[src/rtl/adc_code_matcher_pkg.sv]
// Shared constants, calibration defaults and FSM state type for the ADC code matcher.
package adc_match_pkg;

  localparam int N_ENTRIES   = 5;
  localparam int DW          = 10;
  localparam int MAX_ENTRIES = 8;

  typedef enum logic [1:0] {
    IDLE,
    SEARCH,
    HOLD
  } state_e;

  // Standard calibration set; slots past N_ENTRIES are zero padding for the 3-bit index space.
  localparam logic [DW-1:0] DEF_CODE  [MAX_ENTRIES] = '{10'd1023, 10'd819, 10'd614, 10'd409,
                                                        10'd204, 10'd0, 10'd0, 10'd0};
  localparam logic [DW-1:0] DEF_VOLT  [MAX_ENTRIES] = '{10'd5, 10'd4, 10'd3, 10'd2,
                                                        10'd1, 10'd0, 10'd0, 10'd0};
  localparam logic [DW-1:0] DEF_POWER [MAX_ENTRIES] = '{10'd45, 10'd50, 10'd75, 10'd80,
                                                        10'd20, 10'd0, 10'd0, 10'd0};

endpackage

[src/rtl/adc_code_matcher_if.sv]
// Sample, table-write and result channels of the ADC code matcher.
interface adc_code_matcher_if #(
  parameter int DW = adc_match_pkg::DW
);
  logic          smp_valid;
  logic          smp_ready;
  logic [DW-1:0] smp_data;
  logic [2:0]    smp_chan;

  logic          tbl_we;
  logic [2:0]    tbl_addr;
  logic [DW-1:0] tbl_code;
  logic [DW-1:0] tbl_volt;
  logic [DW-1:0] tbl_power;

  logic          res_valid;
  logic          res_ready;
  logic          res_hit;
  logic [2:0]    res_idx;
  logic [DW-1:0] res_volt;
  logic [DW-1:0] res_power;
  logic [2:0]    res_chan;

  modport master (
    output smp_valid, smp_data, smp_chan,
    output tbl_we, tbl_addr, tbl_code, tbl_volt, tbl_power,
    output res_ready,
    input  smp_ready,
    input  res_valid, res_hit, res_idx, res_volt, res_power, res_chan
  );

  modport slave (
    input  smp_valid, smp_data, smp_chan,
    input  tbl_we, tbl_addr, tbl_code, tbl_volt, tbl_power,
    input  res_ready,
    output smp_ready,
    output res_valid, res_hit, res_idx, res_volt, res_power, res_chan
  );
endinterface

[src/rtl/adc_code_matcher_table.sv]
// Runtime-writable code/voltage/power table with one combinational read port.
module adc_code_table
  import adc_match_pkg::*;
#(
  parameter int N_ENTRIES = adc_match_pkg::N_ENTRIES,
  parameter int DW        = adc_match_pkg::DW
) (
  input  logic          clk_i,
  input  logic          rst_ni,
  input  logic          we_i,
  input  logic [2:0]    waddr_i,
  input  logic [DW-1:0] wcode_i,
  input  logic [DW-1:0] wvolt_i,
  input  logic [DW-1:0] wpower_i,
  input  logic [2:0]    raddr_i,
  output logic [DW-1:0] code_o,
  output logic [DW-1:0] volt_o,
  output logic [DW-1:0] power_o
);

  logic [DW-1:0] code_q  [N_ENTRIES];
  logic [DW-1:0] volt_q  [N_ENTRIES];
  logic [DW-1:0] power_q [N_ENTRIES];

  // Per-entry decode: addresses at or beyond N_ENTRIES match no entry and are dropped.
  for (genvar g = 0; g < N_ENTRIES; g++) begin : g_entry
    always_ff @(posedge clk_i or negedge rst_ni) begin
      if (!rst_ni) begin
        code_q[g]  <= DW'(DEF_CODE[g]);
        volt_q[g]  <= DW'(DEF_VOLT[g]);
        power_q[g] <= DW'(DEF_POWER[g]);
      end else if (we_i && (waddr_i == 3'(g))) begin
        code_q[g]  <= wcode_i;
        volt_q[g]  <= wvolt_i;
        power_q[g] <= wpower_i;
      end
    end
  end

  always_comb begin
    code_o  = '0;
    volt_o  = '0;
    power_o = '0;
    if (int'(raddr_i) < N_ENTRIES) begin
      code_o  = code_q[raddr_i];
      volt_o  = volt_q[raddr_i];
      power_o = power_q[raddr_i];
    end
  end

endmodule

[src/rtl/adc_code_matcher.sv]
// Captures an ADC sample and scans the code table from the top index down, one entry per clock.
module adc_code_matcher
  import adc_match_pkg::*;
#(
  parameter int N_ENTRIES = adc_match_pkg::N_ENTRIES,
  parameter int DW        = adc_match_pkg::DW,
  parameter int TOL       = 0,
  parameter int CNT_W     = 16
) (
  input  logic             fpga_clk,
  input  logic             rst_n,
  adc_code_matcher_if.slave bus,
  output logic [CNT_W-1:0] hit_count
);

  localparam logic [DW:0] TOL_V = (DW+1)'(TOL);

  state_e          state_q, state_d;
  logic [2:0]      idx_q, idx_d;
  logic [DW-1:0]   smp_q, smp_d;
  logic [2:0]      chan_q, chan_d;
  logic            hit_q, hit_d;
  logic [2:0]      ridx_q, ridx_d;
  logic [DW-1:0]   volt_q, volt_d;
  logic [DW-1:0]   power_q, power_d;
  logic [2:0]      rchan_q, rchan_d;
  logic [CNT_W-1:0] cnt_q, cnt_d;

  logic [DW-1:0] tcode, tvolt, tpower;
  logic [DW:0]   a_ext, b_ext, diff;
  logic          match;

  adc_code_table #(.N_ENTRIES(N_ENTRIES), .DW(DW)) u_table (
    .clk_i   (fpga_clk),
    .rst_ni  (rst_n),
    .we_i    (bus.tbl_we),
    .waddr_i (bus.tbl_addr),
    .wcode_i (bus.tbl_code),
    .wvolt_i (bus.tbl_volt),
    .wpower_i(bus.tbl_power),
    .raddr_i (idx_q),
    .code_o  (tcode),
    .volt_o  (tvolt),
    .power_o (tpower)
  );

  assign a_ext = {1'b0, smp_q};
  assign b_ext = {1'b0, tcode};
  assign diff  = (a_ext >= b_ext) ? (a_ext - b_ext) : (b_ext - a_ext);
  assign match = (diff <= TOL_V);

  always_comb begin
    state_d = state_q;
    idx_d   = idx_q;
    smp_d   = smp_q;
    chan_d  = chan_q;
    hit_d   = hit_q;
    ridx_d  = ridx_q;
    volt_d  = volt_q;
    power_d = power_q;
    rchan_d = rchan_q;
    cnt_d   = cnt_q;
    unique case (state_q)
      IDLE: begin
        if (bus.smp_valid) begin
          smp_d   = bus.smp_data;
          chan_d  = bus.smp_chan;
          idx_d   = 3'(N_ENTRIES - 1);
          state_d = SEARCH;
        end
      end
      SEARCH: begin
        if (match) begin
          hit_d   = 1'b1;
          ridx_d  = idx_q;
          volt_d  = tvolt;
          power_d = tpower;
          rchan_d = chan_q;
          if (cnt_q != '1) cnt_d = cnt_q + CNT_W'(1);
          state_d = HOLD;
        end else if (idx_q != 3'd0) begin
          idx_d = idx_q - 3'd1;
        end else begin
          hit_d   = 1'b0;
          ridx_d  = '0;
          volt_d  = '0;
          power_d = '0;
          rchan_d = chan_q;
          state_d = HOLD;
        end
      end
      HOLD: begin
        if (bus.res_ready) state_d = IDLE;
      end
      default: state_d = IDLE;
    endcase
  end

  always_ff @(posedge fpga_clk or negedge rst_n) begin
    if (!rst_n) begin
      state_q <= IDLE;
      idx_q   <= '0;
      smp_q   <= '0;
      chan_q  <= '0;
      hit_q   <= 1'b0;
      ridx_q  <= '0;
      volt_q  <= '0;
      power_q <= '0;
      rchan_q <= '0;
      cnt_q   <= '0;
    end else begin
      state_q <= state_d;
      idx_q   <= idx_d;
      smp_q   <= smp_d;
      chan_q  <= chan_d;
      hit_q   <= hit_d;
      ridx_q  <= ridx_d;
      volt_q  <= volt_d;
      power_q <= power_d;
      rchan_q <= rchan_d;
      cnt_q   <= cnt_d;
    end
  end

  assign bus.smp_ready = (state_q == IDLE);
  assign bus.res_valid = (state_q == HOLD);
  assign bus.res_hit   = hit_q;
  assign bus.res_idx   = ridx_q;
  assign bus.res_volt  = volt_q;
  assign bus.res_power = power_q;
  assign bus.res_chan  = rchan_q;
  assign hit_count     = cnt_q;

endmodule

[src/flat_wrapper.sv]
// flat-port wrapper written by rule: the top's interface ports become plain ports
module adc_code_matcher_flat import adc_match_pkg::*;
#(
  parameter int N_ENTRIES = adc_match_pkg::N_ENTRIES,
  parameter int DW        = adc_match_pkg::DW,
  parameter int TOL       = 0,
  parameter int CNT_W     = 16
)
  (fpga_clk, rst_n, hit_count, bus_smp_valid, bus_smp_data, bus_smp_chan, bus_tbl_we, bus_tbl_addr, bus_tbl_code, bus_tbl_volt, bus_tbl_power, bus_res_ready, bus_smp_ready, bus_res_valid, bus_res_hit, bus_res_idx, bus_res_volt, bus_res_power, bus_res_chan);
  adc_code_matcher_if #(.DW(DW)) bus_i ();
  input  logic fpga_clk;
  input  logic rst_n;
  output logic [CNT_W-1:0] hit_count;
  input wire logic [$bits(bus_i.smp_valid)-1:0] bus_smp_valid;
  input wire logic [$bits(bus_i.smp_data)-1:0] bus_smp_data;
  input wire logic [$bits(bus_i.smp_chan)-1:0] bus_smp_chan;
  input wire logic [$bits(bus_i.tbl_we)-1:0] bus_tbl_we;
  input wire logic [$bits(bus_i.tbl_addr)-1:0] bus_tbl_addr;
  input wire logic [$bits(bus_i.tbl_code)-1:0] bus_tbl_code;
  input wire logic [$bits(bus_i.tbl_volt)-1:0] bus_tbl_volt;
  input wire logic [$bits(bus_i.tbl_power)-1:0] bus_tbl_power;
  input wire logic [$bits(bus_i.res_ready)-1:0] bus_res_ready;
  output wire logic [$bits(bus_i.smp_ready)-1:0] bus_smp_ready;
  output wire logic [$bits(bus_i.res_valid)-1:0] bus_res_valid;
  output wire logic [$bits(bus_i.res_hit)-1:0] bus_res_hit;
  output wire logic [$bits(bus_i.res_idx)-1:0] bus_res_idx;
  output wire logic [$bits(bus_i.res_volt)-1:0] bus_res_volt;
  output wire logic [$bits(bus_i.res_power)-1:0] bus_res_power;
  output wire logic [$bits(bus_i.res_chan)-1:0] bus_res_chan;
  assign bus_i.smp_valid = bus_smp_valid;
  assign bus_i.smp_data = bus_smp_data;
  assign bus_i.smp_chan = bus_smp_chan;
  assign bus_i.tbl_we = bus_tbl_we;
  assign bus_i.tbl_addr = bus_tbl_addr;
  assign bus_i.tbl_code = bus_tbl_code;
  assign bus_i.tbl_volt = bus_tbl_volt;
  assign bus_i.tbl_power = bus_tbl_power;
  assign bus_i.res_ready = bus_res_ready;
  assign bus_smp_ready = bus_i.smp_ready;
  assign bus_res_valid = bus_i.res_valid;
  assign bus_res_hit = bus_i.res_hit;
  assign bus_res_idx = bus_i.res_idx;
  assign bus_res_volt = bus_i.res_volt;
  assign bus_res_power = bus_i.res_power;
  assign bus_res_chan = bus_i.res_chan;
  adc_code_matcher #(.N_ENTRIES(N_ENTRIES), .DW(DW), .TOL(TOL), .CNT_W(CNT_W)) u_core (.fpga_clk(fpga_clk), .rst_n(rst_n), .bus(bus_i), .hit_count(hit_count));
endmodule
[config.mk]
export PLATFORM = ihp-sg13g2
export DESIGN_NAME = adc_code_matcher_flat
export DESIGN_NICKNAME = d
export VERILOG_FILES = /design/src/rtl/adc_code_matcher_pkg.sv /design/src/rtl/adc_code_matcher_if.sv /design/src/rtl/adc_code_matcher_table.sv /design/src/rtl/adc_code_matcher.sv /design/src/flat_wrapper.sv
export SDC_FILE = /design/constraint.sdc
export NUM_CORES = 1
export LEC_CHECK = 0
export ABC_AREA = 1
export BUFFER_PORTS_ARGS = -buffer_cell sg13g2_buf_2
export CORE_MARGIN = 18
export CORE_UTILIZATION = 61
export CTS_CLUSTER_SIZE = 6
export DETAILED_ROUTE_END_ITERATION = 7
export GPL_TIMING_DRIVEN = 0
export PLACE_DENSITY = 0.84
export SETUP_SLACK_MARGIN = 0.2
export SKIP_CTS_REPAIR_TIMING = 1
export SYNTH_ARGS = -nofsm -noshare
export SYNTH_HDL_FRONTEND = slang
export SYNTH_HIERARCHICAL = 1
export SYNTH_SLANG_ARGS = --single-unit
export TNS_END_PERCENT = 5
[constraint.sdc]
create_clock -name fpga_clk -period 3.1 [get_ports fpga_clk]
set_input_delay 0.62 -clock fpga_clk [delete_from_list [all_inputs] [get_ports fpga_clk]]
set_output_delay 0.62 -clock fpga_clk [all_outputs]
set_load 0.05 [all_outputs]
[ihp-sg13g2_excerpts/config.mk]
# Some lines of ihp-sg13g2/config.mk
# A value set with ?= is a default, which the design's own settings replace.
export DONT_USE_CELLS += \
sg13g2_lgcp_1 \
sg13g2_sighold \
sg13g2_slgcp_1 \
sg13g2_dfrbp_2
export MIN_ROUTING_LAYER    ?= Metal2
export MAX_ROUTING_LAYER    ?= Metal5
[ihp-sg13g2_excerpts/tech.lef]
# Some lines of ihp-sg13g2/lef/sg13g2_tech.lef
LAYER Metal2
  TYPE ROUTING ;
  DIRECTION VERTICAL ;
  PITCH 0.48 ;
  WIDTH 0.20 ;
END Metal2
LAYER Metal3
  TYPE ROUTING ;
  DIRECTION HORIZONTAL ;
  PITCH 0.42 ;
  WIDTH 0.20 ;
END Metal3
LAYER Metal4
  TYPE ROUTING ;
  DIRECTION VERTICAL ;
  PITCH 0.48 ;
  WIDTH 0.20 ;
END Metal4
LAYER Metal5
  TYPE ROUTING ;
  DIRECTION HORIZONTAL ;
  PITCH 0.42 ;
  WIDTH 0.20 ;
END Metal5
# Some lines of ihp-sg13g2/lef/sg13g2_stdcell.lef
SITE CoreSite
  CLASS CORE ;
  SIZE 0.48 BY 3.78 ;
END CoreSite
[ihp-sg13g2_excerpts/setRC.tcl]
# Some lines of ihp-sg13g2/setRC.tcl
# kohm/um and pF/um, for estimates until the routed wires are extracted.
set_layer_rc -layer Metal2 -resistance 2.53519E-03 -capacitance 1.69121E-04
set_layer_rc -layer Metal3 -resistance 1.54329E-03 -capacitance 1.82832E-04
set_layer_rc -layer Metal4 -resistance 6.31424E-04 -capacitance 1.66454E-04
set_layer_rc -layer Metal5 -resistance 6.84051E-04 -capacitance 8.57431E-05
set_wire_rc -signal -resistance 2.07259E-03 -capacitance 1.73072E-04
set_wire_rc -clock -resistance 2.48603E-03 -capacitance 1.44812E-04
[ihp-sg13g2_excerpts/cells.lib]
/* Excerpt of the cell library that the flow read, with its values unchanged. Cells: for some kinds
   of gate, the type with the most total area after synthesis (run 1). Some cells of the worst setup
   path after synthesis (run 1) are included. Some of that path's arcs have their delay table, in
   full. Everything else is left out. */
/* ihp-sg13g2/lib/sg13g2_stdcell_typ_1p20V_25C.lib */
library (sg13g2_stdcell_typ_1p20V_25C) {
  delay_model : table_lookup;
  capacitive_load_unit (1,pf);
  leakage_power_unit : "1pW";
  time_unit : "1ns";
  voltage_unit : "1V";
  nom_temperature : 25;
  nom_voltage : 1.2;
  operating_conditions (sg13g2_stdcell_typ_1p20V_25C) {
    process : 1;
    temperature : 25;
    voltage : 1.2;
  }
  lu_table_template (TIMING_DELAY_7x7ds1) {
    variable_1 : input_net_transition;
    variable_2 : total_output_net_capacitance;
  }
  cell (sg13g2_buf_16) {
    area : 45.36;
    pin (X) {
      direction : "output";
      function : "A";
      max_capacitance : 4.8;
      timing () {
        related_pin : "A";
        timing_sense : positive_unate;
        timing_type : combinational;
        cell_fall (TIMING_DELAY_7x7ds1) {
          index_1 ("0.0186, 0.0966, 0.174, 0.3294, 0.6408, 1.263, 2.5074");
          index_2 ("0.001, 0.3744, 0.624, 1.0368, 1.728, 2.88, 4.8");
          values ( \
            "0.0631229, 0.12956, 0.165312, 0.223308, 0.320019, 0.480939, 0.749005", \
            "0.100157, 0.167888, 0.203552, 0.261638, 0.358405, 0.519348, 0.78702", \
            "0.124746, 0.194519, 0.230303, 0.288416, 0.385101, 0.546034, 0.813954", \
            "0.160312, 0.234926, 0.270804, 0.328902, 0.425571, 0.586231, 0.854067", \
            "0.208986, 0.292811, 0.329244, 0.386726, 0.482565, 0.643289, 0.910704", \
            "0.26891, 0.367907, 0.406347, 0.464199, 0.560185, 0.719694, 0.985989", \
            "0.346639, 0.465055, 0.50836, 0.569306, 0.66554, 0.826143, 1.0922" \
          );
        }
      }
    }
    pin (A) {
      direction : "input";
      capacitance : 0.0170499;
    }
  }
  cell (sg13g2_dfrbpq_1) {
    area : 48.9888;
    cell_leakage_power : 510.516;
    pin (Q) {
      direction : "output";
      function : "IQ";
      max_capacitance : 0.3;
    }
    pin (CLK) {
      direction : "input";
      capacitance : 0.00276968;
    }
    pin (D) {
      direction : "input";
      capacitance : 0.00141962;
    }
    pin (RESET_B) {
      direction : "input";
      capacitance : 0.00508666;
    }
    ff (IQ,IQN) {
      clear : "RESET_B'";
      clocked_on : "CLK";
      next_state : "D";
    }
  }
  cell (sg13g2_nand2_1) {
    area : 7.2576;
    cell_leakage_power : 81.2456;
    pin (Y) {
      direction : "output";
      function : "!(A*B)";
      max_capacitance : 0.3;
    }
    pin (A) {
      direction : "input";
      capacitance : 0.00288593;
    }
    pin (B) {
      direction : "input";
      capacitance : 0.00297812;
    }
  }
  cell (sg13g2_nand2b_1) {
    area : 9.072;
    pin (Y) {
      direction : "output";
      function : "!(!A_N*B)";
      max_capacitance : 0.3;
      timing () {
        related_pin : "B";
        timing_sense : negative_unate;
        timing_type : combinational;
        cell_fall (TIMING_DELAY_7x7ds1) {
          index_1 ("0.0186, 0.0966, 0.174, 0.3294, 0.6408, 1.263, 2.5074");
          index_2 ("0.001, 0.0234, 0.039, 0.0648, 0.108, 0.18, 0.3");
          values ( \
            "0.0378554, 0.132506, 0.196462, 0.302053, 0.478916, 0.773413, 1.26427", \
            "0.0611691, 0.167966, 0.232847, 0.338875, 0.515902, 0.81089, 1.30158", \
            "0.0754259, 0.198831, 0.266945, 0.37446, 0.551809, 0.846785, 1.33795", \
            "0.0940075, 0.24977, 0.326231, 0.441276, 0.622631, 0.918241, 1.40941", \
            "0.118875, 0.329258, 0.423382, 0.556032, 0.754215, 1.0608, 1.55492", \
            "0.15409, 0.447406, 0.570418, 0.737968, 0.97323, 1.31611, 1.83709", \
            "0.205912, 0.609021, 0.783527, 1.00924, 1.31097, 1.72908, 2.32408" \
          );
        }
      }
    }
    pin (A_N) {
      direction : "input";
      capacitance : 0.00224218;
    }
    pin (B) {
      direction : "input";
      capacitance : 0.00302537;
    }
  }
  cell (sg13g2_nor3_2) {
    area : 16.3296;
    pin (Y) {
      direction : "output";
      function : "!(A+B+C)";
      max_capacitance : 0.6;
      timing () {
        related_pin : "B";
        timing_sense : negative_unate;
        timing_type : combinational;
        cell_rise (TIMING_DELAY_7x7ds1) {
          index_1 ("0.0186, 0.0966, 0.174, 0.3294, 0.6408, 1.263, 2.5074");
          index_2 ("0.001, 0.0468, 0.078, 0.1296, 0.216, 0.36, 0.6");
          values ( \
            "0.0646975, 0.269395, 0.406645, 0.633352, 1.01275, 1.64505, 2.69874", \
            "0.0892436, 0.298488, 0.43628, 0.663492, 1.04352, 1.67575, 2.72967", \
            "0.103805, 0.324675, 0.46273, 0.689967, 1.07028, 1.70316, 2.75697", \
            "0.121817, 0.374676, 0.516109, 0.744561, 1.12484, 1.75806, 2.81241", \
            "0.144463, 0.459076, 0.61494, 0.853322, 1.23753, 1.87139, 2.92623", \
            "0.178861, 0.584793, 0.771326, 1.04058, 1.44919, 2.09473, 3.1501", \
            "0.233236, 0.762208, 1.00207, 1.33103, 1.8054, 2.50736, 3.5984" \
          );
        }
      }
    }
    pin (A) {
      direction : "input";
      capacitance : 0.00575969;
    }
    pin (B) {
      direction : "input";
      capacitance : 0.0057518;
    }
    pin (C) {
      direction : "input";
      capacitance : 0.00557185;
    }
  }
  cell (sg13g2_o21ai_1) {
    area : 9.072;
    cell_leakage_power : 126.64;
    pin (Y) {
      direction : "output";
      function : "!((A1+A2)*B1)";
      max_capacitance : 0.3;
    }
    pin (A1) {
      direction : "input";
      capacitance : 0.00337155;
    }
    pin (A2) {
      direction : "input";
      capacitance : 0.0033406;
    }
    pin (B1) {
      direction : "input";
      capacitance : 0.00320963;
    }
  }
}
# == After elaboration in Yosys (flattened, before gate mapping) ==
# Index checks and enable logic that the tools add are counted.
# W data, S select, Z words.
# totals
mem_count,0
ff_bits,211
mem_bits_rw,0
romBits,0
latchBits,0
word_cells,92
inputBits,51
# op_classes
eq_ne,13
n_mux,31
reduce_logical,14
magnitude_cmp,4
multipliers,0
n_div,0
addsub,4
shift,0
bitwise,1
# op_table
op,count
$mux W10,12
$bmux W10 S3,3
$sub A10 B10 Y11,2
$mux W3,7
$add A16 B1 Y16 const B,1
$ne A16 B16 Y1 const B,1
$le A11 B1 Y1 const B,1
$mux W11,1
$ge A10 B10 Y1,1
$mux W2,4
$eq A3 B2 Y1 const B,2
$ne A2 B2 Y1 const B,3
$pmux W2 S3,1
$pmux W3 S2,1
$reduce_and A3 Y1,2
$logic_and A1 B1 Y1,5
$ge A4 B4 Y1 const B,1
$ne A2 B1 Y1 const B,2
$not A3 Y4,1
$reduce_and A2 Y1,2
$reduce_and A4 Y1,1
$eq A3 B1 Y1 const B,1
$eq A3 B3 Y1 const B,1
$logic_not A3 Y1,1
9 further kinds,10

# == Longest topological paths before layout ==
# Gate-level depths: netlist (run 1).
# depth
depth_word,10
ltp_mapped,26

# == By module ==
# The synthesis (run 1) kept the hierarchy.
# by_module_without_submodules
module,n_inst,area_per_inst_um2,cells_each,seq_area_each_um2
adc_code_table,1,13279.6,835,7348.3
adc_code_matcher,1,5876.8,401,2988.3

# == Worst setup path before layout (run 1) ==
# No wires, ideal clock.
# synth_path
kind,register -> register
startpoint,register u_core.idx_q[0]
endpoint,register u_core.cnt_q[4] (netlist: u_core/hit_count[4])
slack_ns,1.130
t_arrival_ns,1.849
synth_period_minus_slack_ns,1.970
path_stages_with_launch,24
path_buffers,4
cell_sequence,dfrbpq_1 buf_4 nor3_2 buf_8 nand2b_1 nand2_1 xnor2_1 nand2_1 nor2_1 nand2_1 nand2_1 nand2_1 nand2_1 nand2_1 nand2_1 nand2_1 nand2_1 nand2_1 nand2_1 nand3_1 buf_8 buf_16 nand2_2 nand2_1
# synth_between
elab_chain_len,9
# synth_lines
element,line,text
from (decl),adc_code_matcher.sv:19,"logic [2:0] idx_q, idx_d;"
from (signal assigned),adc_code_matcher.sv:113,idx_q <= idx_d;
$not A3 Y4 (implied by the code),adc_code_matcher_table.sv:45,code_o = code_q[raddr_i];
$bmux W10 S3,adc_code_matcher_table.sv:45,
$mux W10 (implied by the code) (2 in a row),adc_code_matcher_table.sv:45,
$mux W10 *,adc_code_matcher_table.sv:44,if (int'(raddr_i) < N_ENTRIES) begin
via u_core.tcode[3],adc_code_matcher.sv:29,"logic [DW-1:0] tcode, tvolt, tpower;"
$sub A10 B10 Y11 or $ge A10 B10 Y1 (tied branches),adc_code_matcher.sv:49,assign diff = (a_ext >= b_ext) ? (a_ext - b_ext) : (b_ext - a_ext);
$mux W11 *,adc_code_matcher.sv:49,
$le A11 B1 Y1 *,adc_code_matcher.sv:50,assign match = (diff <= TOL_V);
$reduce_and A3 Y1 (no line) *,--,
to (signal assigned),adc_code_matcher.sv:121,cnt_q <= cnt_d;
to (decl),adc_code_matcher.sv:27,"logic [CNT_W-1:0] cnt_q, cnt_d;"
# Mark *: on every way through the listed nets, which the timed path passes. The rest lies on a longest branch. The select of a mux whose other input is x is not followed.
# A chain may end at the register's enable or synchronous reset.

# == Worst setup path after layout (run 1) ==
# layout_path
startpoint,register u_core.idx_q[0]
endpoint,register u_core.cnt_q[0] (netlist: u_core/hit_count[0])
# The elaborated chain is that of the path after synthesis.

# == The excerpt's cells in the synthesized netlist (run 1) ==
# synth_cells_by_type
cell,count,area_um2
dfrbpq_1,211,10336.6
nand2_1,382,2772.4
o21ai_1,186,1687.4
nand2b_1,43,390.1
nor3_2,4,65.3
buf_16,1,45.4
other types (21),409,3859.2
all cells,1236,19156.4

# == Worst setup path after synthesis (run 1), arc by arc ==
# No wires, ideal clock.
# synth_path_start
kind,register -> register
launch_clk_at_ns,0.0000
# synth_path_arcs
cell,arc,edge_in_out,input_slew_ns,fanout,load_cap_pF,cell_delay_ns
dfrbpq_1,CLK -> Q,rise -> fall,0.0000,4,0.0121,0.1725
buf_4,A -> X,fall -> fall,0.0463,8,0.0322,0.0975
nor3_2,B -> Y,fall -> rise,0.0398,3,0.0261,0.1844
buf_8,A -> X,rise -> rise,0.1984,10,0.0308,0.1361
nand2b_1,B -> Y,rise -> fall,0.0369,1,0.0029,0.0514
nand2_1,B -> Y,fall -> rise,0.0337,3,0.0144,0.0716
xnor2_1,A -> Y,rise -> rise,0.0734,1,0.0029,0.1006
nand2_1,A -> Y,rise -> fall,0.0657,4,0.0122,0.0968
nor2_1,B -> Y,fall -> rise,0.0863,1,0.0029,0.0676
nand2_1,A -> Y,rise -> fall,0.0562,1,0.0029,0.0497
nand2_1,B -> Y,fall -> rise,0.0361,1,0.0029,0.0381
nand2_1,A -> Y,rise -> fall,0.0288,1,0.0028,0.0411
nand2_1,A -> Y,fall -> rise,0.0322,2,0.0059,0.0411
nand2_1,A -> Y,rise -> fall,0.0413,2,0.0057,0.0576
nand2_1,A -> Y,fall -> rise,0.0482,1,0.0029,0.0369
nand2_1,A -> Y,rise -> fall,0.0291,2,0.0057,0.0534
nand2_1,A -> Y,fall -> rise,0.0461,1,0.0029,0.0363
nand2_1,A -> Y,rise -> fall,0.0368,1,0.0028,0.0436
nand2_1,A -> Y,fall -> rise,0.0324,8,0.0226,0.0920
nand3_1,A -> Y,rise -> fall,0.1077,1,0.0084,0.1216
buf_8,A -> X,fall -> fall,0.1050,6,0.0310,0.1137
buf_16,A -> X,fall -> fall,0.0300,10,0.0550,0.0782
nand2_2,A -> Y,fall -> rise,0.0266,1,0.0029,0.0252
nand2_1,A -> Y,rise -> fall,0.0527,1,0.0014,0.0421
# synth_path_end
t_arrival_ns,1.8490
required_ns,2.9794
slack_ns,1.1304

==> run summary, run 1 <==
RSZ-0062 raised after global routing - false
clock tree buffer depth - 3
CP arrival - 2.87 ns
die height - 213 um
Worst Path Buf+Inv - 8
setup TNS - 0 ns
Final Slew Violations - 0
Nets - 1530
DP Wirelength - 33400 um
most frequent cells after synthesis - 382 x nand2_1, 211 x dfrbpq_1, 186 x o21ai_1, 104 x inv_1, 83 x nand3_1
vias in the first global route - 9492
Max-Cap Viols - 0
row cnt - 46
pin count of the biggest net entering global routing - 9
wire per inst - 30.3 um
slowest stage delay, CP - 0.20 ns
clock skew - 0.0143 ns
Area Overhead vs Synth - 19.2%
IO Pins - 96
global route total overflow - 0
die area - 0.0455 mm2
drt pass-1 iters - 4
1st-iter DRT viols - 883
share of cells above drive strength 1 - 16.4%
Yosys reg bits - 211
max-fanout violation count - 0
delay-heaviest family, CP - simple AND/OR/NAND/NOR gates
Netlist Area Pre-Place - 0.0192 mm2
Post-Syn Area per Cell - 15.5 um2
# DRC - 0
worst hold path cell count - 2
Clk pin slew, worst setup/hold paths - 0.02 ns
final worst path period need - 2.69 ns
min-delay src - u_core/u_table/code_q[22]
later-pin clock latency in the skew report - 0.31 ns
Worst EP required - 3.28 ns
register area - 0.0103 mm2
Max-slew headroom - 88.4%
Main synth FF type - dfrbpq_1
critical path launch point type - register
GP Congestion - 0.469
CP Depth - 26
Total GRT Usage - 13.0%
slowest cell on the critical path - dfrbpq_1
pre-CTS setup slack - 0.0434 ns
period utilisation layout - 86.8%
Least-Margin Pin Slew - 0.290 ns
Core Footprint - 0.0307 mm2
Most Frequent Cell on Critical Path - nand2_1
VDD IR max - 13.4 mV
outcome - completed
Crit Path Category - register to register
first-pass GRT wire length - 67600 um
CTS Root Cell - buf_8
CP Capture Type - register
Syn. warnings - 5
Worst Hold Class - register to register
Vias - 9779
depth of the most critical reg-to-reg path - 26
ANT cells - 0
Initial Util - 62.4%
H-tree levels - 3
Seq/Total Area, Yosys - 54.0%
Lkg Pwr - 673 nW
CTS buffer count - 45
post-synth cell types - 27
Synth area leaders - dfrbpq_1 54%, nand2_1 14%, o21ai_1 8.8%
CTS tree - done
crit-path max FO - 8
Die Wd - 213 um
DRT Wirelength - 44900 um
setup ws final - 0.408 ns
Syn Nets - 1287
most frequent cell after synthesis - nand2_1
power per cell area - 442 mW/mm2
antenna viol nets, final - 0
initial antenna violation count - 0
Via-to-Cell Ratio - 6.59
n_taps - 0
port bufs - 95
multi-input logic area - 0.00714 mm2
Synth area leader - dfrbpq_1
Mapped Cells - 1236
final setup fails - 0
crit path from - u_core/idx_q[0]
reg2reg start - u_core/idx_q[0]
Max Fclk - 371 MHz
Synth top area share - 54.0%
# clock sinks - 211
number of fill cells - 1302
Final Hold Fails - 0
-- layer usage --
metal	wire (um)	global-route usage (%)	part of all wire, %
Metal5	126	0	0.28
Metal2	21700	32.6	48
Metal4	3630	0.615	8.1
Metal3	19500	20.1	43
-- metrics by stage --
stage | util, % | power (mW) | std cells | instance area [um2] | hold slack, ns
floorplan | - | 6.12 | 1236 | 19200 | 0.265
global placement | 65.2 | 6.78 | 1331 | 20000 | 0.275
detailed placement | 67.5 | 6.99 | 1431 | 20700 | 0.278
CTS | 74.2 | 10.0 | 1482 | 22800 | 0.285
global route | 74.4 | 10.5 | 1483 | 22800 | 0.292
finish | 74.4 | 10.1 | 1483 | 22800 | 0.282
-- path summary, 6_finish.rpt --
check | endpoint | slack [ns]
max | u_core/hit_count[0] | 0.41
min | u_core/u_table/code_q[22] | 0.28
max reg2reg | u_core/hit_count[0] | 0.41
min reg2reg | u_core/u_table/code_q[22] | 0.28
max in group asynchronous | u_core/u_table/power_q[14] | 1.41
min in group asynchronous | u_core/u_table/code_q[22] | 0.88
-- where the power goes --
group,switching [mW],internal (mW)
combinational,1.68,0.870
clock,0.921,2.08
sequential,0.199,4.35
total,2.80,7.30
-- logic make-up (layout without fill, tap and decap cells) --
family / Yosys count / count (layout) / share of synthesized area [%]
buffers and inverters: 179 / 426 / 8.79
flip-flops: 211 / 211 / 54.0
XOR/XNOR: 12 / 12 / 0.909
AO/OA/AOI/OAI: 233 / 233 / 11.1
AND/OR/NAND/NOR: 596 / 596 / 24.8
multiplexers: 5 / 5 / 0.474
-- sequential cells by signal, indices dropped and copies added, names as in the netlist --
name,count
u_core/bus.res_volt,10
u_core/bus.res_chan,3
u_core/state_q,2
u_core/idx_q,3
u_core/chan_q,3
u_core/bus.res_power,10
u_core/u_table/power_q,50
u_core/smp_q,10
u_core/hit_count,16
u_core/u_table/volt_q,50
u_core/bus.res_hit,1
u_core/bus.res_idx,3
u_core/u_table/code_q,50
-- layout by cell type (no fill, tap or decap), types with 21 or more instances in the layout --
cell type / count
buf_16: 41
buf_8: 31
nor2_1: 38
buf_4: 21
nand2b_1: 43
o21ai_1: 186
nand3_1: 83
a21oi_1: 44
buf_1: 99
nand2_1: 380
inv_1: 104
dfrbpq_1: 210
buf_2: 127
-- worst register-to-register path: cells and delay by family (launching register included) --
kind / cells / stage delay [ns]
simple gates: 16 / 1.34
flops: 1 / 0.20
buf+inv: 8 / 0.85
compound gates: 2 / 0.19
-- area by class of cell --
cell class / count / share of cell area [%]
multi-input cells: 846 / 31.3
clock inverters: 2 / 0.0715
plain buffers: 74 / 4.85
inverters: 105 / 2.53
repair buffers: 196 / 7.14
clock buffers: 49 / 8.87
flip-flops and latches: 211 / 45.3
(Power assumes the default switching activity.)
==> run 2, diff against run 1 <==
--- a/config.mk
+++ b/config.mk
@@ -8,11 +8,10 @@
 export ABC_AREA = 1
 export BUFFER_PORTS_ARGS = -buffer_cell sg13g2_buf_2
 export CORE_MARGIN = 18
-export CORE_UTILIZATION = 61
+export CORE_UTILIZATION = 31
 export CTS_CLUSTER_SIZE = 6
 export DETAILED_ROUTE_END_ITERATION = 7
 export GPL_TIMING_DRIVEN = 0
-export PLACE_DENSITY = 0.84
 export SETUP_SLACK_MARGIN = 0.2
 export SKIP_CTS_REPAIR_TIMING = 1
 export SYNTH_ARGS = -nofsm -noshare
==> run summary, run 2 (synthesis results as in run 1) <==
outcome - completed
H-tree levels - 3 (unchanged)
die height - 285 um (+33%)
Final Hold Fails - 0 (unchanged)
depth of the most critical reg-to-reg path - 24 (-7.7%)
Most Frequent Cell on Critical Path - nand2_1
slowest cell on the critical path - dfrbpq_2
Crit Path Category - register to register
# DRC - 0 (unchanged)
vias in the first global route - 9380 (-1.2%)
Clk pin slew, worst setup/hold paths - 0.02 ns (about the same)
crit-path max FO - 8 (unchanged)
wire per inst - 31.6 um (+4.4%)
clock tree buffer depth - 3 (unchanged)
drt pass-1 iters - 4 (unchanged)
Max Fclk - 373 MHz (+0.52%)
DP Wirelength - 36400 um (+8.8%)
port bufs - 95 (unchanged)
combinational group share of total power - 25.0% (-0.3 points)
Initial Util - 31.4% (-31 points)
CP Depth - 24 (-7.7%)
Area Overhead vs Synth - 19.5%
Final Slew Violations - 0 (unchanged)
critical path launch point type - register
1st-iter DRT viols - 514 (-42%)
most common cell after layout, fill and taps aside - nand2_1
Lkg Pwr - 2520 nW (+270%)
slowest stage delay, CP - 0.23 ns (+0.03 ns)
row cnt - 65 (+41%)
final design utilization - 37.6% (-37 points)
CTS Root Cell - buf_8
Int Pwr - 7.30 mW (about the same)
Hold WS - 0.286 ns (+0.00400 ns)
total chip power - 10.1 mW (-0.10%)
uppermost layer routed - Metal5
Nets - 1536 (+0.39%)
net switching power - 2.79 mW (-0.44%)
power share of the clock group - 30.0% (+0.3 points)
Routed Metal4 length - 1300 um (-64%)
Max-Cap Viols - 0 (unchanged)
global route total overflow - 0 (unchanged)
wire length on Metal2 - 23800 um (+9.5%)
period utilisation layout - 86.4% (-0.45 points)
RSZ-0062 raised after global routing - true
commonest non-fill, non-tap cells in the layout - 379 x nand2_1, 210 x dfrbpq_1, 186 x o21ai_1, 128 x buf_2
# clock sinks - 211 (unchanged)
CP Capture Type - register
Max-slew headroom - 88.1% (-0.36 points)
CTS tree - done
setup ws final - 0.422 ns (+0.0139 ns)
worst hold path cell count - 2 (unchanged)
delay-heaviest family, CP - simple AND/OR/NAND/NOR gates
CTS buffer count - 45 (unchanged)
pin count of the biggest net entering global routing - 9 (unchanged)
max-fanout violation count - 0 (unchanged)
later-pin clock latency in the skew report - 0.30 ns (about the same)
Vias - 9235 (-5.6%)
n_taps - 0 (unchanged)
first-pass GRT wire length - 69700 um (+3.1%)
power per cell area - 441 mW/mm2 (-0.35%)
final setup fails - 0 (unchanged)
antenna viol nets, final - 0 (unchanged)
DRT Wirelength - 47100 um (+4.8%)
clock skew - 0.00823 ns (-0.00611 ns)
Least-Margin Pin Slew - 0.299 ns (+0.00901 ns)
DP Area - 0.0208 mm2 (about the same)
Via-to-Cell Ratio - 6.20 (-5.9%)
Top Registers - u_core/u_table/code_q: 50 flops, u_core/u_table/power_q: 50 flops, u_core/u_table/volt_q: 50 flops
pre-CTS setup slack - -0.0840 ns (-0.127 ns)
CP cell instances - buf_2, buf_2, buf_2, buf_4, nand3_1, nand3_1, nand2_2, xor2_1, nor2_1, a21oi_1, nand2_1, nand2_1, nand2_1, nand2_1, nand2_1, nand2_1, nand3_1, nand2_2, nand3_1, buf_8, buf_16, buf_2, nand2_2, nand2_1
Core Footprint - 0.0610 mm2 (+99%)
Worst Path Buf+Inv - 7 (-1)
CP arrival - 2.86 ns (about the same)
VDD IR max - 9.16 mV (-32%)
Metal3 routed WL - 22000 um (+13%)
share of cells above drive strength 1 - 16.5% (+0.14 points)
Total GRT Usage - 7.55% (-5.4 points)
GP Congestion - 0.461 (-1.7%)
Worst Hold Class - register to register
Sw Share - 27.7% (-0.094 points)
IO Pins - 96 (unchanged)
post-route cell area - 0.0229 mm2 (+0.25%)
Worst EP required - 3.28 ns (about the same)
final worst path period need - 2.68 ns (-0.0139 ns)
die area - 0.0810 mm2 (+78%)
ANT cells - 0 (unchanged)
part of the power in registers - 44.9% (about the same)
Die Wd - 285 um (+33%)
initial antenna violation count - 0 (unchanged)
## run 2: changes by cell type in the layout (fill, tap and decap cells not counted), sizes merged
cell / change
buf: +6
## run 2: worst register-to-register path, stage delays in order (launching register included)
cell and delay [ns]:
dfrbpq_2 0.23, buf_2 0.12, buf_2 0.17, buf_2 0.14
buf_4 0.15, nand3_1 0.10, nand3_1 0.07, nand2_2 0.10
xor2_1 0.19, nor2_1 0.09, a21oi_1 0.09, nand2_1 0.06
nand2_1 0.04, nand2_1 0.08, nand2_1 0.07, nand2_1 0.06
nand2_1 0.05, nand3_1 0.09, nand2_2 0.11, nand3_1 0.13
buf_8 0.12, buf_16 0.07, buf_2 0.14, nand2_2 0.05
nand2_1 0.05
## run 2: metrics by stage
stage          TNS, ns  cells
2_1_floorplan        0   1236
3_3_place_gp    -72.90   1331
3_5_place_dp    -0.644   1433
4_1_cts         -0.862   1484
5_1_grt              0   1489
6_report             0   1489
## run 2: worst paths after layout
kind / from / to / slack (ns)
worst max-delay path: u_core/idx_q[1] / u_core/hit_count[2] / 0.42
worst min-delay path: u_core/u_table/code_q[42] / u_core/u_table/code_q[42] / 0.29
worst max register to register: u_core/idx_q[1] / u_core/hit_count[2] / 0.42
worst min register to register: u_core/u_table/code_q[42] / u_core/u_table/code_q[42] / 0.29
max in group asynchronous: rst_n / u_core/u_table/volt_q[36] / 1.36
min in group asynchronous: rst_n / u_core/u_table/code_q[41] / 0.89
## run 2: area by class of cell
cell class	instances	area [um2]
Buffer	74	1110
Clock buffer	49	2030
Clock inverter	2	16.3
Fill cell	3892	38100
Inverter	105	579
Multi-Input combinational cell	846	7150
Sequential cell	211	10300
Timing Repair Buffer	202	1670
## run 2: power groups by stage
| stage | Combinational (mW) | Sequential [mW] | Clock (mW) |
|---|---|---|---|
| after floorplan | 1.55 | 4.57 | 0 |
| after global placement | 2.27 | 4.58 | 0 |
| after global routing | 2.81 | 4.57 | 3.13 |
| final | 2.53 | 4.54 | 3.03 |
| after detailed placement | 2.47 | 4.56 | 0 |
| after CTS | 2.48 | 4.53 | 3.03 |
## run 2: routing by layer
layer   global-route usage [%]  vias to the layer above
Metal5                       0                        -
Metal3                    12.6                      203
Metal4                  0.0372                        4
Metal1                       -                     4667
Metal2                    18.1                     4361
==> run 3, diff against run 2 <==
--- a/config.mk
+++ b/config.mk
@@ -12,6 +12,7 @@
 export CTS_CLUSTER_SIZE = 6
 export DETAILED_ROUTE_END_ITERATION = 7
 export GPL_TIMING_DRIVEN = 0
+export PLACE_DENSITY = 0.59
 export SETUP_SLACK_MARGIN = 0.2
 export SKIP_CTS_REPAIR_TIMING = 1
 export SYNTH_ARGS = -nofsm -noshare
==> run summary, run 3 (synthesis results as in run 1) <==
outcome - completed
Least-Margin Pin Slew - 0.310 ns (+0.0106 ns)
Max Fclk - 378 MHz (+1.2%)
min-delay src - u_core/bus.res_power[9]
CP Capture Type - register
DRT Wirelength - 48300 um (+2.6%)
n_taps - 0 (unchanged)
Clk pin slew, worst setup/hold paths - 0.02 ns (about the same)
critical path launch point type - register
routing usage on Metal4 - 0.191% (+0.15 points)
number of fill cells - 3928 (+0.92%)
layer with the highest usage - Metal2
Metal2 Resource Use GR - 18.8% (+0.72 points)
final setup fails - 0 (unchanged)
later-pin clock latency in the skew report - 0.31 ns (about the same)
worst hold path cell count - 2 (unchanged)
Top Registers - u_core/u_table/code_q: 50 flops, u_core/u_table/power_q: 50 flops, u_core/u_table/volt_q: 50 flops
Int Pwr - 7.31 mW (about the same)
net switching power - 2.79 mW (about the same)
Max-Cap Viols - 0 (unchanged)
Crit Path Category - register to register
Final Slew Violations - 0 (unchanged)
pin count of the biggest net entering global routing - 9 (unchanged)
global-route Metal3 utilization - 12.6% (-0.046 points)
crit-path max FO - 8 (unchanged)
row cnt - 65 (unchanged)
part of the power in registers - 44.9% (about the same)
H-tree levels - 3 (unchanged)
Most Frequent Cell on Critical Path - nand2_1
# DRC - 0 (unchanged)
Core Footprint - 0.0610 mm2 (unchanged)
crit path from - u_core/idx_q[1]
VDD IR max - 10.1 mV (+11%)
CTS Root Cell - buf_8
Max-slew headroom - 87.6% (-0.42 points)
reg2reg end - u_core/hit_count[10]
CTS buffer count - 45 (unchanged)
die area - 0.0810 mm2 (unchanged)
Initial Util - 31.4% (unchanged)
Vias - 9288 (+0.57%)
GP Congestion - 0.462 (+0.24%)
first-pass GRT wire length - 70700 um (+1.5%)
Via-to-Cell Ratio - 6.25 (+0.71%)
Die Wd - 285 um (unchanged)
die height - 285 um (unchanged)
power per cell area - 441 mW/mm2 (+0.11%)
Area Overhead vs Synth - 19.5% (about the same)
share of cells above drive strength 1 - 16.3% (-0.18 points)
total chip power - 10.1 mW (about the same)
drt pass-1 iters - 5 (+1)
RSZ-0062 raised after global routing - false
Sw Share - 27.6% (about the same)
clock skew - 0.0120 ns (+0.00380 ns)
ANT cells - 0 (unchanged)
CP arrival - 2.83 ns (-0.03 ns)
Worst Hold Path EP - u_core/bus.res_power[9]
Final Hold Fails - 0 (unchanged)
Total GRT Usage - 7.73% (+0.18 points)
final worst path period need - 2.65 ns (-0.0308 ns)
CTS tree - done
reg2reg start - u_core/idx_q[1]
r2r setup slk - 0.45 ns (+0.03 ns)
most common cell after layout, fill and taps aside - nand2_1
slowest cell on the critical path - dfrbpq_2
antenna viol nets, final - 0 (unchanged)
global route total overflow - 0 (unchanged)
period utilisation layout - 85.4% (-0.99 points)
IO Pins - 96 (unchanged)
vias in the first global route - 9488 (+1.2%)
setup TNS - 0 ns (unchanged)
1st-iter DRT viols - 578 (+12%)
max-fanout violation count - 0 (unchanged)
# clock sinks - 211 (unchanged)
Nets - 1534 (-0.13%)
depth of the most critical reg-to-reg path - 26 (+8.3%)
commonest non-fill, non-tap cells in the layout - 380 x nand2_1, 210 x dfrbpq_1, 186 x o21ai_1, 126 x buf_2, 105 x inv_1
wire per inst - 32.5 um (+2.7%)
Worst EP required - 3.28 ns (about the same)
port bufs - 95 (unchanged)
combinational group share of total power - 25.2% (+0.2 points)
clock tree buffer depth - 3 (unchanged)
initial antenna violation count - 0 (unchanged)
power share of the clock group - 30.0% (about the same)
DP Wirelength - 37200 um (+2.3%)
Lkg Pwr - 2510 nW (-0.34%)
slowest stage delay, CP - 0.22 ns (about the same)
Worst Hold Class - register to register
run 3: power groups by stage:
| stage | clock network, mW | registers [mW] | logic, mW |
|---|---|---|---|
| floorplan | 0 | 4.57 | 1.55 |
| global placement | 0 | 4.58 | 2.32 |
| detailed placement | 0 | 4.55 | 2.50 |
| CTS | 3.03 | 4.53 | 2.51 |
| global route | 3.15 | 4.57 | 2.84 |
| finish | 3.03 | 4.53 | 2.54 |
run 3: metal layers:
metal | wire, um | vias to the layer above
Metal2 | 24600 | 4390
Metal3 | 21900 | 245
Metal4 | 1820 | 2
Metal1 | - | 4651
Metal5 | 5 | -
run 3: how the worst max path moves through the flow:
stage | slack [ns] | cells after the start | end
after floorplan | 1.13 | 23 | u_core/hit_count[4]
after global placement | -0.46 | 1 | u_core/u_table/power_q[33]
after detailed placement | -0.15 | 25 | u_core/hit_count[0]
after CTS | -0.16 | 25 | u_core/hit_count[14]
after global routing | 0.22 | 20 | u_core/bus.res_idx[0]
final | 0.45 | 26 | u_core/hit_count[10]
run 3: final cells by class:
| class | instances | area (um2) | area share [%] |
|---|---|---|---|
| Buffer | 74 | 1110 | 4.84 |
| Multi-Input combinational cell | 846 | 7150 | 31.2 |
| Clock buffer | 49 | 2030 | 8.86 |
| Timing Repair Buffer | 200 | 1670 | 7.29 |
| Inverter | 105 | 577 | 2.52 |
| Clock inverter | 2 | 16.3 | 0.0714 |
| Sequential cell | 211 | 10300 | 45.2 |
run 3: critical path: cells and delay by family, from the launching register on:
kind,cells,cell delay [ns]
simple gates,17,1.16
buf+inv,8,0.99
flops,1,0.22
xor+xnor,1,0.13
run 3: metrics by stage:
| step | utilization [%] | hold WS, ns | instances | instance area [um2] | setup slack, ns |
|---|---|---|---|---|---|
| 3_5_place_dp | 34.0 | 0.278 | 1432 | 20800 | -0.147 |
| 3_3_place_gp | 32.8 | 0.276 | 1331 | 20000 | -0.461 |
| 2_1_floorplan | - | 0.265 | 1236 | 19200 | 1.13 |
| 5_1_grt | 37.5 | 0.292 | 1487 | 22900 | 0.217 |
| 6_report | 37.5 | 0.284 | 1487 | 22900 | 0.453 |
| 4_1_cts | 37.4 | 0.286 | 1483 | 22800 | -0.156 |
